--- src/rtl/alul_if.sv ---
// alul_if: operand/select inputs and registered result/flag outputs of the logic unit
interface alul_if #(parameter int WIDTH = 8);
  logic [WIDTH-1:0] A;
  logic [WIDTH-1:0] B;
  logic [1:0]       SEL;
  logic             in_valid;
  logic [WIDTH-1:0] OUT;
  logic             out_valid;
  logic             zero;
  logic             parity;
  modport master (output A, B, SEL, in_valid, input OUT, out_valid, zero, parity);
  modport slave  (input A, B, SEL, in_valid, output OUT, out_valid, zero, parity);
endinterface

--- src/rtl/alul.sv ---
// alul: registered bitwise AND/OR/XOR/NOT unit with valid, zero and parity flags
module alul #(parameter int WIDTH = 8) (
  input logic   clk,
  input logic   rst_n,
  alul_if.slave bus
);
  logic [WIDTH-1:0] res_d, out_q;
  logic             valid_q, zero_q, parity_q;
  always_comb begin
    res_d = '0;
    case (bus.SEL)
      2'b00:   res_d = bus.A & bus.B;
      2'b01:   res_d = bus.A | bus.B;
      2'b10:   res_d = bus.A ^ bus.B;
      2'b11:   res_d = ~bus.A;
      default: res_d = '0;
    endcase
  end
  // result and flags hold when idle; only out_valid drops
  always_ff @(posedge clk) begin
    if (!rst_n) begin
      out_q    <= '0;
      valid_q  <= 1'b0;
      zero_q   <= 1'b0;
      parity_q <= 1'b0;
    end else begin
      valid_q <= bus.in_valid;
      if (bus.in_valid) begin
        out_q    <= res_d;
        zero_q   <= (res_d == '0);
        parity_q <= ^res_d;
      end
    end
  end
  assign bus.OUT       = out_q;
  assign bus.out_valid = valid_q;
  assign bus.zero      = zero_q;
  assign bus.parity    = parity_q;
endmodule

--- src/flat_wrapper.sv ---
// flat-port wrapper written by rule: the top's interface ports become plain ports
module alul_flat 
#(parameter int WIDTH = 8)
  (clk, rst_n, bus_A, bus_B, bus_SEL, bus_in_valid, bus_OUT, bus_out_valid, bus_zero, bus_parity);
  alul_if #(.WIDTH(WIDTH)) bus_i ();
  input logic clk;
  input logic rst_n;
  input wire logic [$bits(bus_i.A)-1:0] bus_A;
  input wire logic [$bits(bus_i.B)-1:0] bus_B;
  input wire logic [$bits(bus_i.SEL)-1:0] bus_SEL;
  input wire logic [$bits(bus_i.in_valid)-1:0] bus_in_valid;
  output wire logic [$bits(bus_i.OUT)-1:0] bus_OUT;
  output wire logic [$bits(bus_i.out_valid)-1:0] bus_out_valid;
  output wire logic [$bits(bus_i.zero)-1:0] bus_zero;
  output wire logic [$bits(bus_i.parity)-1:0] bus_parity;
  assign bus_i.A = bus_A;
  assign bus_i.B = bus_B;
  assign bus_i.SEL = bus_SEL;
  assign bus_i.in_valid = bus_in_valid;
  assign bus_OUT = bus_i.OUT;
  assign bus_out_valid = bus_i.out_valid;
  assign bus_zero = bus_i.zero;
  assign bus_parity = bus_i.parity;
  alul #(.WIDTH(WIDTH)) u_core (.clk(clk), .rst_n(rst_n), .bus(bus_i));
endmodule
--- config.mk ---
export PLATFORM = ihp-sg13g2
export DESIGN_NAME = alul_flat
export DESIGN_NICKNAME = d
export VERILOG_FILES = /design/src/rtl/alul_if.sv /design/src/rtl/alul.sv /design/src/flat_wrapper.sv
export SDC_FILE = /design/constraint.sdc
export NUM_CORES = 1
export LEC_CHECK = 0
export BUFFER_PORTS_ARGS = -buffer_cell sg13g2_buf_1
export CAP_MARGIN = 40
export CORE_MARGIN = 20
export CORE_UTILIZATION = 45
export DETAILED_ROUTE_END_ITERATION = 8
export HOLD_SLACK_MARGIN = 0.15
export PLACE_DENSITY = 0.66
export SLEW_MARGIN = 20
export SYNTH_ARGS = -nofsm -noshare
export SYNTH_HDL_FRONTEND = slang
export SYNTH_SLANG_ARGS = --single-unit
export TNS_END_PERCENT = 5
--- constraint.sdc ---
create_clock -name clk -period 1.6 [get_ports clk]
set_clock_uncertainty 0.15 [all_clocks]
set_input_delay 0.16 -clock clk [delete_from_list [all_inputs] [get_ports clk]]
set_output_delay 0.16 -clock clk [all_outputs]
set_load 0.01 [all_outputs]
==> results of run 1 <==
==> power by group <==
part	switching, W	internal (W)
registers	0.00000564	0.000394
logic	0.000127	0.0000941
clock network	0.0000614	0.0000708
==> Yosys cell counts <==
cell type and instances:
and2_1 10, or2_1 7, a22oi_1 9, xnor2_1 5, nor3_1 10, a21o_1 2, nand3_1 8, a221oi_1 2
buf_1 7, buf_8 2, nand2b_1 7, buf_2 4, inv_2 1, nor2b_1 4, and3_2 2, nand4_1 1
xor2_1 1, or4_1 2, or2_2 2, o21ai_1 26, tiehi 1, or3_1 1, nand2_1 8, nor2_2 1
nor2_1 28, nor4_1 2, a21oi_2 2, inv_1 10, and3_1 3, dfrbpq_1 11, a21oi_1 18
==> cell type report <==
class                      instances  area [um^2]
inverter                          11         61.7
fill                             304         2130
tie                               11         79.8
timing repair buffer              54          426
multi-input combinational        161         1520
sequential                        11          539
clock inverter                     1         5.44
clock buffer                       3         43.5
==> per-stage QoR <==
| stage | std cells | worst slack (ns) |
|---|---|---|
| 2_1_floorplan | 207 | 0.259 |
| 3_3_place_gp | 246 | 0.00941 |
| 6_report | 252 | 0.157 |
| 4_1_cts | 252 | 0.168 |
| 3_5_place_dp | 246 | -0.0128 |
| 5_1_grt | 252 | 0.0228 |
==> state kept, by name, indices dropped and copies added (netlist names) <==
register / count
u_core.bus.parity: 1
u_core.bus.zero: 1
u_core.bus.OUT: 8
u_core.bus.out_valid: 1
==> metal layers <==
metal | wire (um) | track usage, % | up-vias
Metal5 | 0 | 0 | -
Metal4 | 228 | 0.119 | 0
Metal3 | 2250 | 9.00 | 52
Metal2 | 2770 | 17.1 | 665
Metal1 | - | - | 788
==> worst max-delay path, delay by kind of cell <==
family | cells | cell delay [ns]
xor gates and xnor gates | 1 | 0.13
buffers and inverters | 3 | 0.37
and+or+nand+nor | 3 | 0.37
AOI/OAI and AO/OA | 4 | 0.31
==> worst max-delay path by stage <==
stage,to,slack [ns],cells past startpoint
final,u_core.bus.parity$_SDFFE_PN0P_,0.16,11
after floorplan,u_core.bus.parity$_SDFFE_PN0P_,0.26,8
after detailed placement,u_core.bus.parity$_SDFFE_PN0P_,-0.01,11
after CTS,u_core.bus.parity$_SDFFE_PN0P_,0.17,11
after global routing,u_core.bus.parity$_SDFFE_PN0P_,0.02,11
after global placement,u_core.bus.parity$_SDFFE_PN0P_,0.009,11
==> placed cells by master (no fill, tap or decap), types with 8 or more instances in the layout <==
master,Yosys,routed
and2_1,10,10
dfrbpq_1,11,11
buf_1,7,51
a21oi_1,18,18
nand2_1,8,8
nor3_1,10,10
o21ai_1,26,26
inv_1,10,11
nand3_1,8,8
nor2_1,28,28
a22oi_1,9,9
tiehi,1,11
==> cell families after synthesis <==
kind of cell,after synthesis,synth area share (%)
AOI/OAI and AO/OA,59,25.7
other,1,0.321
DFF,11,23.9
xor gates and xnor gates,6,3.86
buffers and inverters,24,8.68
and+or+nand+nor,96,37.6
==> what timing repair did <==
action                     4_1_cts  5_1_grt
hold buffers                     2        0
setup endpoints to repair        0        0
hold endpoints to repair         5        0
==> results.md, run 1 <==
* CP Capture Type: register
* Hold Crit Endpoint: u_core.bus.OUT[6]$_SDFFE_PN0P_
* Capturing point of the worst reg2reg path: u_core.bus.OUT[0]$_SDFFE_PN0P_
* Via/cell ratio at 5.97
* Vias at ~1500
* Hold Crit Start: u_core.bus.OUT[6]$_SDFFE_PN0P_
* CP Class: input pin to register
* Status: finished clean
* CP max FO at 8
* Netlist Area Pre-Place at 2260 um^2
* Final net count at 274
* Fin util at 55.7%
* RePlAce Congestion at roughly 0.5
* Number of global-route vias before repair at 1511
* First element of the critical path: bus_SEL[0]
* Tot Pwr at 0.000754 W
* GRT Overall Usage at 6.28%
* First-pass iteration count of the detailed router at 4
* Peak VDD IR at slightly below 2 mV
* F_max at around 0.69 GHz
* Total Routed Length at around 5.2 mm
* Grt ovf at 0
* CP required at around 1.5 ns
* Hold WC Path Type: register to register
* Fin area at 2670 um^2
* HPWL after DPL at 4.35 mm
* Tap cells at 0
* Die Y at 111 um
* Maximum clock path buffer count at 2
* Post-Syn Area per Cell at 11.5 um^2
* Max-slew violations at 0
* Dominant cells by area after synthesis: dfrbpq_1, o21ai_1, nor2_1
* Dominant cell type by area after synthesis: dfrbpq_1
* Count of cell types in the netlist at 31
* Layout area overhead at 18.3%
* Ports at 32
* Clock tree from TritonCTS: built
* Final min period at 1.44 ns
* Worst EP arrival at ~1.3 ns
* FP Rows at 18
* Hold path depth at 2
* Slowest cell on the critical path: buf_1
* Initial antenna violation count at 0
* I/O Buffers at 31
* Setup Fix Bufs, Post-CTS at 0
* CTS resizes at 0
* DRC viols at 0
* Avg WL per Cell at 20.8 um
* Tcrit/Tclk final at 90.2%
* Crit path cell chain: buf_1, buf_8, buf_1, or2_1, nand2b_1, o21ai_1, a22oi_1, a21oi_1, nor3_1, xnor2_1, a21oi_1
* R2R cell count at 3
* Synth top area share at 23.9%
* CP peak stage delay at 0.16 ns
* Initial DRC count at 118
* Setup violators final at 0
* Min Hold Slack at between 0.15 and 0.2 ns
* CTS Buf Count at 3
* Share of post-route cells with drive strength above 1 at 4.76%
* Worst-margin pin slew at around 0.17 ns
* Die area at approximately 12000 um^2
* Rel. slew slack at between 90% and 100%
* Worst skew pair latency at between 0.15 and 0.2 ns
* Die width at between 100 and 150 um
* Fin. Hold Viols at 0
* Lkg Pwr at 140 nW
* Worst-path clk slew at approximately 0.040 ns
* Root buffer cell: buf_4
* H-tree levels at 1
* R2R Setup Slk at 0.91 ns
* Critical Path Source Type: input pin
* Max Cap Violations at 0
* Starting Density at 47.1%
* Launch point of the worst reg-to-reg path: u_core.bus.OUT[0]$_SDFFE_PN0P_
* Post-Place Cell Area at about 2600 um^2
* Yosys warnings at 1
* Largest net degree at the start of global routing at 9
* Synth Instances at approximately 200
* # clock sinks at 11
* Antenna diodes at 0
* Placeable core region at 4800 um^2
* First-pass GRT wire length at 9.00 mm
* Synthesis-stage register bit count at 11
* Max-fanout violation count at 0
* Seq/Total Area, Yosys at 23.9%
* Pwr/cell area at 282 nW/um^2
* Setup TNS at 0 ns
* Unrepaired setup endpoints after global routing: no
* Final ANT Viol Nets at 0
(Power assumes the default switching activity.)
==> inputs of run 2 (changes only) <==
--- a/config.mk
+++ b/config.mk
@@ -5,13 +5,15 @@
 export SDC_FILE = /design/constraint.sdc
 export NUM_CORES = 1
 export LEC_CHECK = 0
+export ABC_AREA = 1
 export BUFFER_PORTS_ARGS = -buffer_cell sg13g2_buf_1
 export CAP_MARGIN = 40
-export CORE_MARGIN = 20
-export CORE_UTILIZATION = 45
+export CORE_AREA = 20 20 83 86
+export CTS_CLUSTER_SIZE = 5
 export DETAILED_ROUTE_END_ITERATION = 8
+export DIE_AREA = 0 0 103 106
 export HOLD_SLACK_MARGIN = 0.15
-export PLACE_DENSITY = 0.66
+export PLACE_DENSITY = 0.74
 export SLEW_MARGIN = 20
 export SYNTH_ARGS = -nofsm -noshare
 export SYNTH_HDL_FRONTEND = slang
==> results.md, run 2 <==
* Status: finished clean (unchanged)
* Worst Setup EP: u_core.bus.parity$_SDFFE_PN0P_ (unchanged)
* Yosys warnings at 1 (unchanged)
* Final ANT Viol Nets at 0 (unchanged)
* Inst Count DP at 202 (was 246)
* HPWL after DPL at 3.27 mm (was 4.35 mm)
* Fin. Hold Viols at 0 (unchanged)
* I/O Buffers at 31 (unchanged)
* Unrepaired setup endpoints after global routing: no (unchanged)
* Maximum clock path buffer count at 2 (unchanged)
* Sw power at 0.000180 W (was 0.000194 W)
* Layout area overhead at 16.9% (was 18.3%)
* Max FFs per register at 8 (unchanged)
* Avg WL per Cell at 18.1 um (was 20.8 um)
* Sw frac at 25.8% (about the same)
* Top cells by count, synth: nand2_1, nand2_2, inv_1, nand3_1, dfrbpq_1 (was nor2_1, o21ai_1, a21oi_1)
* Max Cap Violations at 0 (unchanged)
* Root buffer cell: buf_2 (was buf_4)
* Setup TNS at 0 ns (unchanged)
* Worst skew pair latency at 0.17 ns (about the same)
* RePlAce Congestion at 0.508 (was 0.510)
* Min Hold Slack at 0.167 ns (was 0.155 ns)
* Max-fanout violation count at 0 (unchanged)
* Finished Layout Cells at 210 (was 252)
* # clock sinks at 11 (unchanged)
* Initial DRC count at 36 (was 118)
* Synth Instances at 160 (was 197)
* Worst-margin pin slew at 0.200 ns (was 0.168 ns)
* F_max at 0.734 GHz (was 0.693 GHz)
* First-pass iteration count of the detailed router at 4 (unchanged)
* Rel. slew slack at 92.0% (was 93.3%)
* Synthesis-stage register bit count at 11 (unchanged)
* Largest net degree at the start of global routing at 9 (unchanged)
* CP Class: input pin to register (unchanged)
* Sequential cell area at 539 um^2 (unchanged)
* Number of global-route vias before repair at 1076 (was 1511)
* GRT Overall Usage at 5.21% (was 6.28%)
* Synth Flop Type: dfrbpq_1 (unchanged)
* Cell with the most instances after synthesis: nand2_1 (was nor2_1)
* Die area at 10900 um^2 (was 12300 um^2)
* H-tree levels at 1 (unchanged)
* Sequential Power Share at 57.2% (was 53.1%)
* CTS Buf Count at 3 (unchanged)
* Die Y at 106 um (was 111 um)
* Hold WC Path Type: input pin to register (was register to register)
* Most frequent cells in the layout: buf_1, nand2_1, nand2_2 (was buf_1, nor2_1, o21ai_1)
* R2R Setup Slk at 0.92 ns (was 0.91 ns)
* CP required at 1.52 ns (was 1.50 ns)
* FP Rows at 16 (was 18)
* Die width at 103 um (was 111 um)
* DRC viols at 0 (unchanged)
* Initial antenna violation count at 0 (unchanged)
* Clock tree from TritonCTS: built (unchanged)
* First element of the critical path: bus_A[5] (was bus_SEL[0])
* Worst EP arrival at 1.28 ns (was 1.34 ns)
* Setup Fix Bufs, Post-CTS at 0 (unchanged)
* Post-Syn Area per Cell at 12.1 um^2 (was 11.5 um^2)
* Starting Density at 51.3% (was 47.1%)
* Launch point of the worst reg-to-reg path: u_core.bus.parity$_SDFFE_PN0P_ (was u_core.bus.OUT[0]$_SDFFE_PN0P_)
* Fin util at 60.0% (was 55.7%)
* Post-Place Cell Area at 2160 um^2 (was 2590 um^2)
* Fin area at 2260 um^2 (was 2670 um^2)
* Pwr/cell area at 308 nW/um^2 (was 282 nW/um^2)
* Setup violators final at 0 (unchanged)
* Tap cells at 0 (unchanged)
* Clk network pwr share at 14.2% (was 17.6%)
* Lkg Pwr at 104 nW (was 140 nW)
* First-pass GRT wire length at 6.37 mm (was 9.00 mm)
* Grt ovf at 0 (unchanged)
* Dominant cells by area after synthesis: dfrbpq_1, nand2_1, nand2_2 (was dfrbpq_1, o21ai_1, nor2_1)
* Vias at 1075 (was 1505)
* Dominant cell type by area after synthesis: dfrbpq_1 (unchanged)
* CTS resizes at 0 (unchanged)
* Antenna diodes at 0 (unchanged)
* Placeable core region at 3770 um^2 (was 4800 um^2)
* Share of post-route cells with drive strength above 1 at 15.7% (was 4.76%)
* Hold_buf cts at 4 (was 2)
* Final min period at 1.36 ns (was 1.44 ns)
* Logic pwr share at 28.6% (was 29.4%)
* Pint at 0.000517 W (was 0.000559 W)
* Commonest non-fill, non-tap cell in the layout: buf_1 (unchanged)
* Critical Path Source Type: input pin (unchanged)
* Fillers at 225 (was 304)
* Synth top area share at 27.8% (was 23.9%)
* Via/cell ratio at 5.12 (was 5.97)
* Max-slew violations at 0 (unchanged)
* CP max FO at 3 (was 8)
* Final net count at 232 (was 274)
* Count of cell types in the netlist at 24 (was 31)
* CP Capture Type: register (unchanged)
* Seq/Total Area, Yosys at 27.8% (was 23.9%)
* Ports at 32 (unchanged)
* Total Routed Length at 3.81 mm (was 5.25 mm)
* Worst-path clk slew at 0.07 ns (was 0.04 ns)
* Multi-input gate area at 1130 um^2 (was 1520 um^2)
* Peak VDD IR at 3.59 mV (was 1.99 mV)
* R2R cell count at 3 (unchanged)
* Tcrit/Tclk final at 85.2% (was 90.2%)
* Netlist Area Pre-Place at 1940 um^2 (was 2260 um^2)
* Capturing point of the worst reg2reg path: u_core.bus.parity$_SDFFE_PN0P_ (was u_core.bus.OUT[0]$_SDFFE_PN0P_)
[run 2: cell families (layout without fill, tap and decap cells)]
group	count (synthesis)	count (layout)	synth area share, %
AO/OA/AOI/OAI	20	20	10.0
other	1	11	0.375
buffers and inverters	26	66	13.2
XOR/XNOR	7	7	5.25
AND/OR/NAND/NOR	95	95	43.3
flip-flops	11	11	27.8
[run 2: power by group through the flow]
stage,Combinational (W),Sequential (W),Clock (W)
after floorplan,0.000147,0.000408,0
after CTS,0.000200,0.000398,0.000104
after global routing,0.000224,0.000399,0.000114
final,0.000199,0.000398,0.0000991
after detailed placement,0.000193,0.000405,0
after global placement,0.000187,0.000405,0
[run 2: final cells by class]
cell class	instances	area share, %
Multi-Input combinational cell	122	50.1
Clock inverter	1	0.241
Tie cell	11	3.53
Clock buffer	3	1.20
Timing Repair Buffer	42	15.8
Inverter	20	5.29
Sequential cell	11	23.8
[run 2: how the worst min path moves through the flow]
| stage | startpoint | to | slack, ns | depth (start not counted) |
|---|---|---|---|---|
| 6_report | bus_A[3] | u_core.bus.OUT[3]$_SDFFE_PN0P_ | 0.17 | 5 |
| 5_1_grt | bus_A[7] | u_core.bus.OUT[7]$_SDFFE_PN0P_ | 0.18 | 5 |
| 4_1_cts | bus_A[3] | u_core.bus.OUT[3]$_SDFFE_PN0P_ | 0.16 | 5 |
| 3_5_place_dp | u_core.bus.OUT[4]$_SDFFE_PN0P_ | u_core.bus.OUT[4]$_SDFFE_PN0P_ | 0.16 | 2 |
| 3_3_place_gp | u_core.bus.OUT[5]$_SDFFE_PN0P_ | u_core.bus.OUT[5]$_SDFFE_PN0P_ | 0.16 | 2 |
| 2_1_floorplan | u_core.bus.OUT[2]$_SDFFE_PN0P_ | u_core.bus.OUT[2]$_SDFFE_PN0P_ | 0.18 | 2 |
[run 2: per-layer routing]
layer   wire, um  track usage [%]
Metal5         0                0
Metal4       122            0.230
Metal3      1460             6.75
Metal2      2230             15.2
[run 2: critical path, cell delays in order]
cell	delay, ns
dlygate4sd3_1	0.34
buf_1	0.09
nand3_1	0.10
nand2_2	0.07
a21oi_2	0.07
nand2_1	0.07
nand2_2	0.07
xnor2_1	0.10
nand2_1	0.05
nand2_1	0.05
nor2b_1	0.08
nor2b_2	0.03
[run 2: stage by stage]
stage	power, W	setup slack (ns)
after floorplan	0.000555	0.458
after global placement	0.000592	0.119
after detailed placement	0.000599	0.0663
after CTS	0.000702	0.236
after global routing	0.000737	0.114
final	0.000696	0.237
==> inputs of run 3 (changes only) <==
--- a/config.mk
+++ b/config.mk
@@ -5,15 +5,15 @@
 export SDC_FILE = /design/constraint.sdc
 export NUM_CORES = 1
 export LEC_CHECK = 0
-export ABC_AREA = 1
+export ABC_CLOCK_PERIOD_IN_PS = 1600
 export BUFFER_PORTS_ARGS = -buffer_cell sg13g2_buf_1
 export CAP_MARGIN = 40
-export CORE_AREA = 20 20 83 86
+export CORE_MARGIN = 20
+export CORE_UTILIZATION = 54
 export CTS_CLUSTER_SIZE = 5
 export DETAILED_ROUTE_END_ITERATION = 8
-export DIE_AREA = 0 0 103 106
 export HOLD_SLACK_MARGIN = 0.15
-export PLACE_DENSITY = 0.74
+export PLACE_DENSITY = 0.78
 export SLEW_MARGIN = 20
 export SYNTH_ARGS = -nofsm -noshare
 export SYNTH_HDL_FRONTEND = slang
==> results.md, run 3 (synthesis results as in run 1) <==
* Worst-margin pin slew at 0.203 ns (was 0.200 ns)
* Fillers at 215 (was 225)
* Unrepaired setup endpoints after global routing: no (unchanged)
* Max FFs per register at 8 (unchanged)
* Initial antenna violation count at 0 (unchanged)
* Fin area at 2620 um^2 (was 2260 um^2)
* Tap cells at 0 (unchanged)
* Final net count at 271 (was 232)
* FP Rows at 16 (unchanged)
* Number of global-route vias before repair at 1432 (was 1076)
* Worst EP arrival at 1.32 ns (was 1.28 ns)
* Worst-path clk slew at 0.07 ns (about the same)
* CP max FO at 8 (was 3)
* First-pass iteration count of the detailed router at 4 (unchanged)
* Final min period at 1.42 ns (was 1.36 ns)
* Fin. Hold Viols at 0 (unchanged)
* Fin util at 67.4% (was 60.0%)
* Tcrit/Tclk final at 88.5% (was 85.2%)
* Hold WC Path Type: register to register (was input pin to register)
* Setup TNS at 0 ns (unchanged)
* Clock tree from TritonCTS: built (unchanged)
* Max-slew violations at 0 (unchanged)
* Pint at 0.000522 W (was 0.000517 W)
* Antenna diodes at 0 (unchanged)
* Die Y at 105 um (was 106 um)
* First-pass GRT wire length at 8.47 mm (was 6.37 mm)
* CTS Buf Count at 3 (unchanged)
* CP required at 1.51 ns (was 1.52 ns)
* Maximum clock path buffer count at 2 (unchanged)
* Pre-CTS WS at 0.0110 ns (was 0.0663 ns)
* # clock sinks at 11 (unchanged)
* Hold_buf cts at 2 (was 4)
* Ports at 32 (unchanged)
* Post-Place Cell Area at 2550 um^2 (was 2160 um^2)
* Worst skew pair latency at 0.17 ns (about the same)
* Final ANT Viol Nets at 0 (unchanged)
* Via/cell ratio at 5.96 (was 5.12)
* Pwr/cell area at 271 nW/um^2 (was 308 nW/um^2)
* Setup violators final at 0 (unchanged)
* Placeable core region at 3890 um^2 (was 3770 um^2)
* Commonest non-fill, non-tap cell in the layout: buf_1 (unchanged)
* CP Capture Type: register (unchanged)
* Vias at 1483 (was 1075)
* Avg WL per Cell at 19.9 um (was 18.1 um)
* Root buffer cell: buf_2 (unchanged)
* CTS resizes at 0 (unchanged)
* GRT Overall Usage at 6.71% (was 5.21%)
* Peak VDD IR at 3.01 mV (was 3.59 mV)
* Lkg Pwr at 88.9 nW (was 104 nW)
* Largest net degree at the start of global routing at 9 (unchanged)
* CP Class: input pin to register (unchanged)
* Clk network pwr share at 13.7% (was 14.2%)
* Setup Fix Bufs, Post-CTS at 0 (unchanged)
* Logic pwr share at 30.3% (was 28.6%)
* Share of post-route cells with drive strength above 1 at 4.82% (was 15.7%)
* I/O Buffers at 31 (unchanged)
* Layout area overhead at 16.0% (was 16.9%)
* HPWL after DPL at 4.13 mm (was 3.27 mm)
* Rel. slew slack at 91.9% (was 92.0%)
* Min Hold Slack at 0.178 ns (was 0.167 ns)
* Sw power at 0.000187 W (was 0.000180 W)
* Die area at 11000 um^2 (was 10900 um^2)
* Final setup margin at 0.184 ns (was 0.237 ns)
* Status: finished clean (unchanged)
* F_max at 0.706 GHz (was 0.734 GHz)
* Max Cap Violations at 0 (unchanged)
* Max-fanout violation count at 0 (unchanged)
* Sequential Power Share at 56.0% (was 57.2%)
* Sequential cell area at 539 um^2 (unchanged)
* Initial DRC count at 95 (was 36)
* DRC viols at 0 (unchanged)
* RePlAce Congestion at 0.520 (was 0.508)
* Grt ovf at 0 (unchanged)
* Die width at 105 um (was 103 um)
* Critical Path Source Type: input pin (unchanged)
* H-tree levels at 1 (unchanged)
* Sw frac at 26.4% (was 25.8%)
* Starting Density at 58.1% (was 51.3%)
* Multi-input gate area at 1520 um^2 (was 1130 um^2)
* Most frequent cells in the layout: buf_1, nor2_1, o21ai_1 (was buf_1, nand2_1, nand2_2)
* Total Routed Length at 4.97 mm (was 3.81 mm)
[run 3: cell types whose count changed in the layout (fill, tap and decap cells not counted), sizes merged, moves of 5 or more]
cell / change
nor3: +9
or2: +9
o21ai: +18
nor2: +20
a22oi: +8
nand2: -48
a21oi: +9
nand3: -10
buf: +11
inv: -9
and3: +5
and2: +10
[run 3: final cells by class]
cell class                      count  area share, %
Inverter                           11           2.35
Clock buffer                        3           1.04
Multi-Input combinational cell    161           57.9
Tie cell                           11           3.05
Clock inverter                      1          0.208
Sequential cell                    11           20.6
Timing Repair Buffer               51           14.9
[run 3: final timing paths]
path | startpoint | cells past startpoint | slack (ns) | to
max | bus_SEL[0] | 11 | 0.18 | u_core.bus.zero$_SDFFE_PN0P_
min | u_core.bus.OUT[7]$_SDFFE_PN0P_ | 2 | 0.18 | u_core.bus.OUT[7]$_SDFFE_PN0P_
max reg2reg | u_core.bus.zero$_SDFFE_PN0P_ | 3 | 0.92 | u_core.bus.zero$_SDFFE_PN0P_
min reg2reg | u_core.bus.OUT[7]$_SDFFE_PN0P_ | 2 | 0.18 | u_core.bus.OUT[7]$_SDFFE_PN0P_
[run 3: per-layer routing]
metal | global-route usage, % | share of wire (%) | routed length (um) | up-vias
Metal5 | 0 | 0 | 0 | -
Metal4 | 0.136 | 5.0 | 246 | 0
Metal3 | 9.81 | 43 | 2120 | 53
Metal2 | 18.0 | 52 | 2600 | 652
Metal1 | - | - | - | 778
[run 3: per-stage QoR]
stage / std cells / total power [W]
floorplan: 207 / 0.000555
global placement: 243 / 0.000606
detailed placement: 243 / 0.000614
CTS: 249 / 0.000711
global route: 249 / 0.000748
finish: 249 / 0.000710
[run 3: power groups by stage]
stage          Combinational (W)   Clock, W  Sequential (W)
2_1_floorplan           0.000148          0        0.000408
6_report                0.000215  0.0000972        0.000397
3_3_place_gp            0.000202          0        0.000404
3_5_place_dp            0.000210          0        0.000404
4_1_cts                 0.000213  0.0000999        0.000397
5_1_grt                 0.000239   0.000111        0.000398
[run 3: critical path: stages]
cell     delay (ns)
buf_1          0.10
buf_2          0.16
buf_1          0.14
a21o_1         0.10
nand3_1        0.09
o21ai_1        0.06
a22oi_1        0.09
o21ai_1        0.07
nand4_1        0.13
o21ai_1        0.12
and2_1         0.11
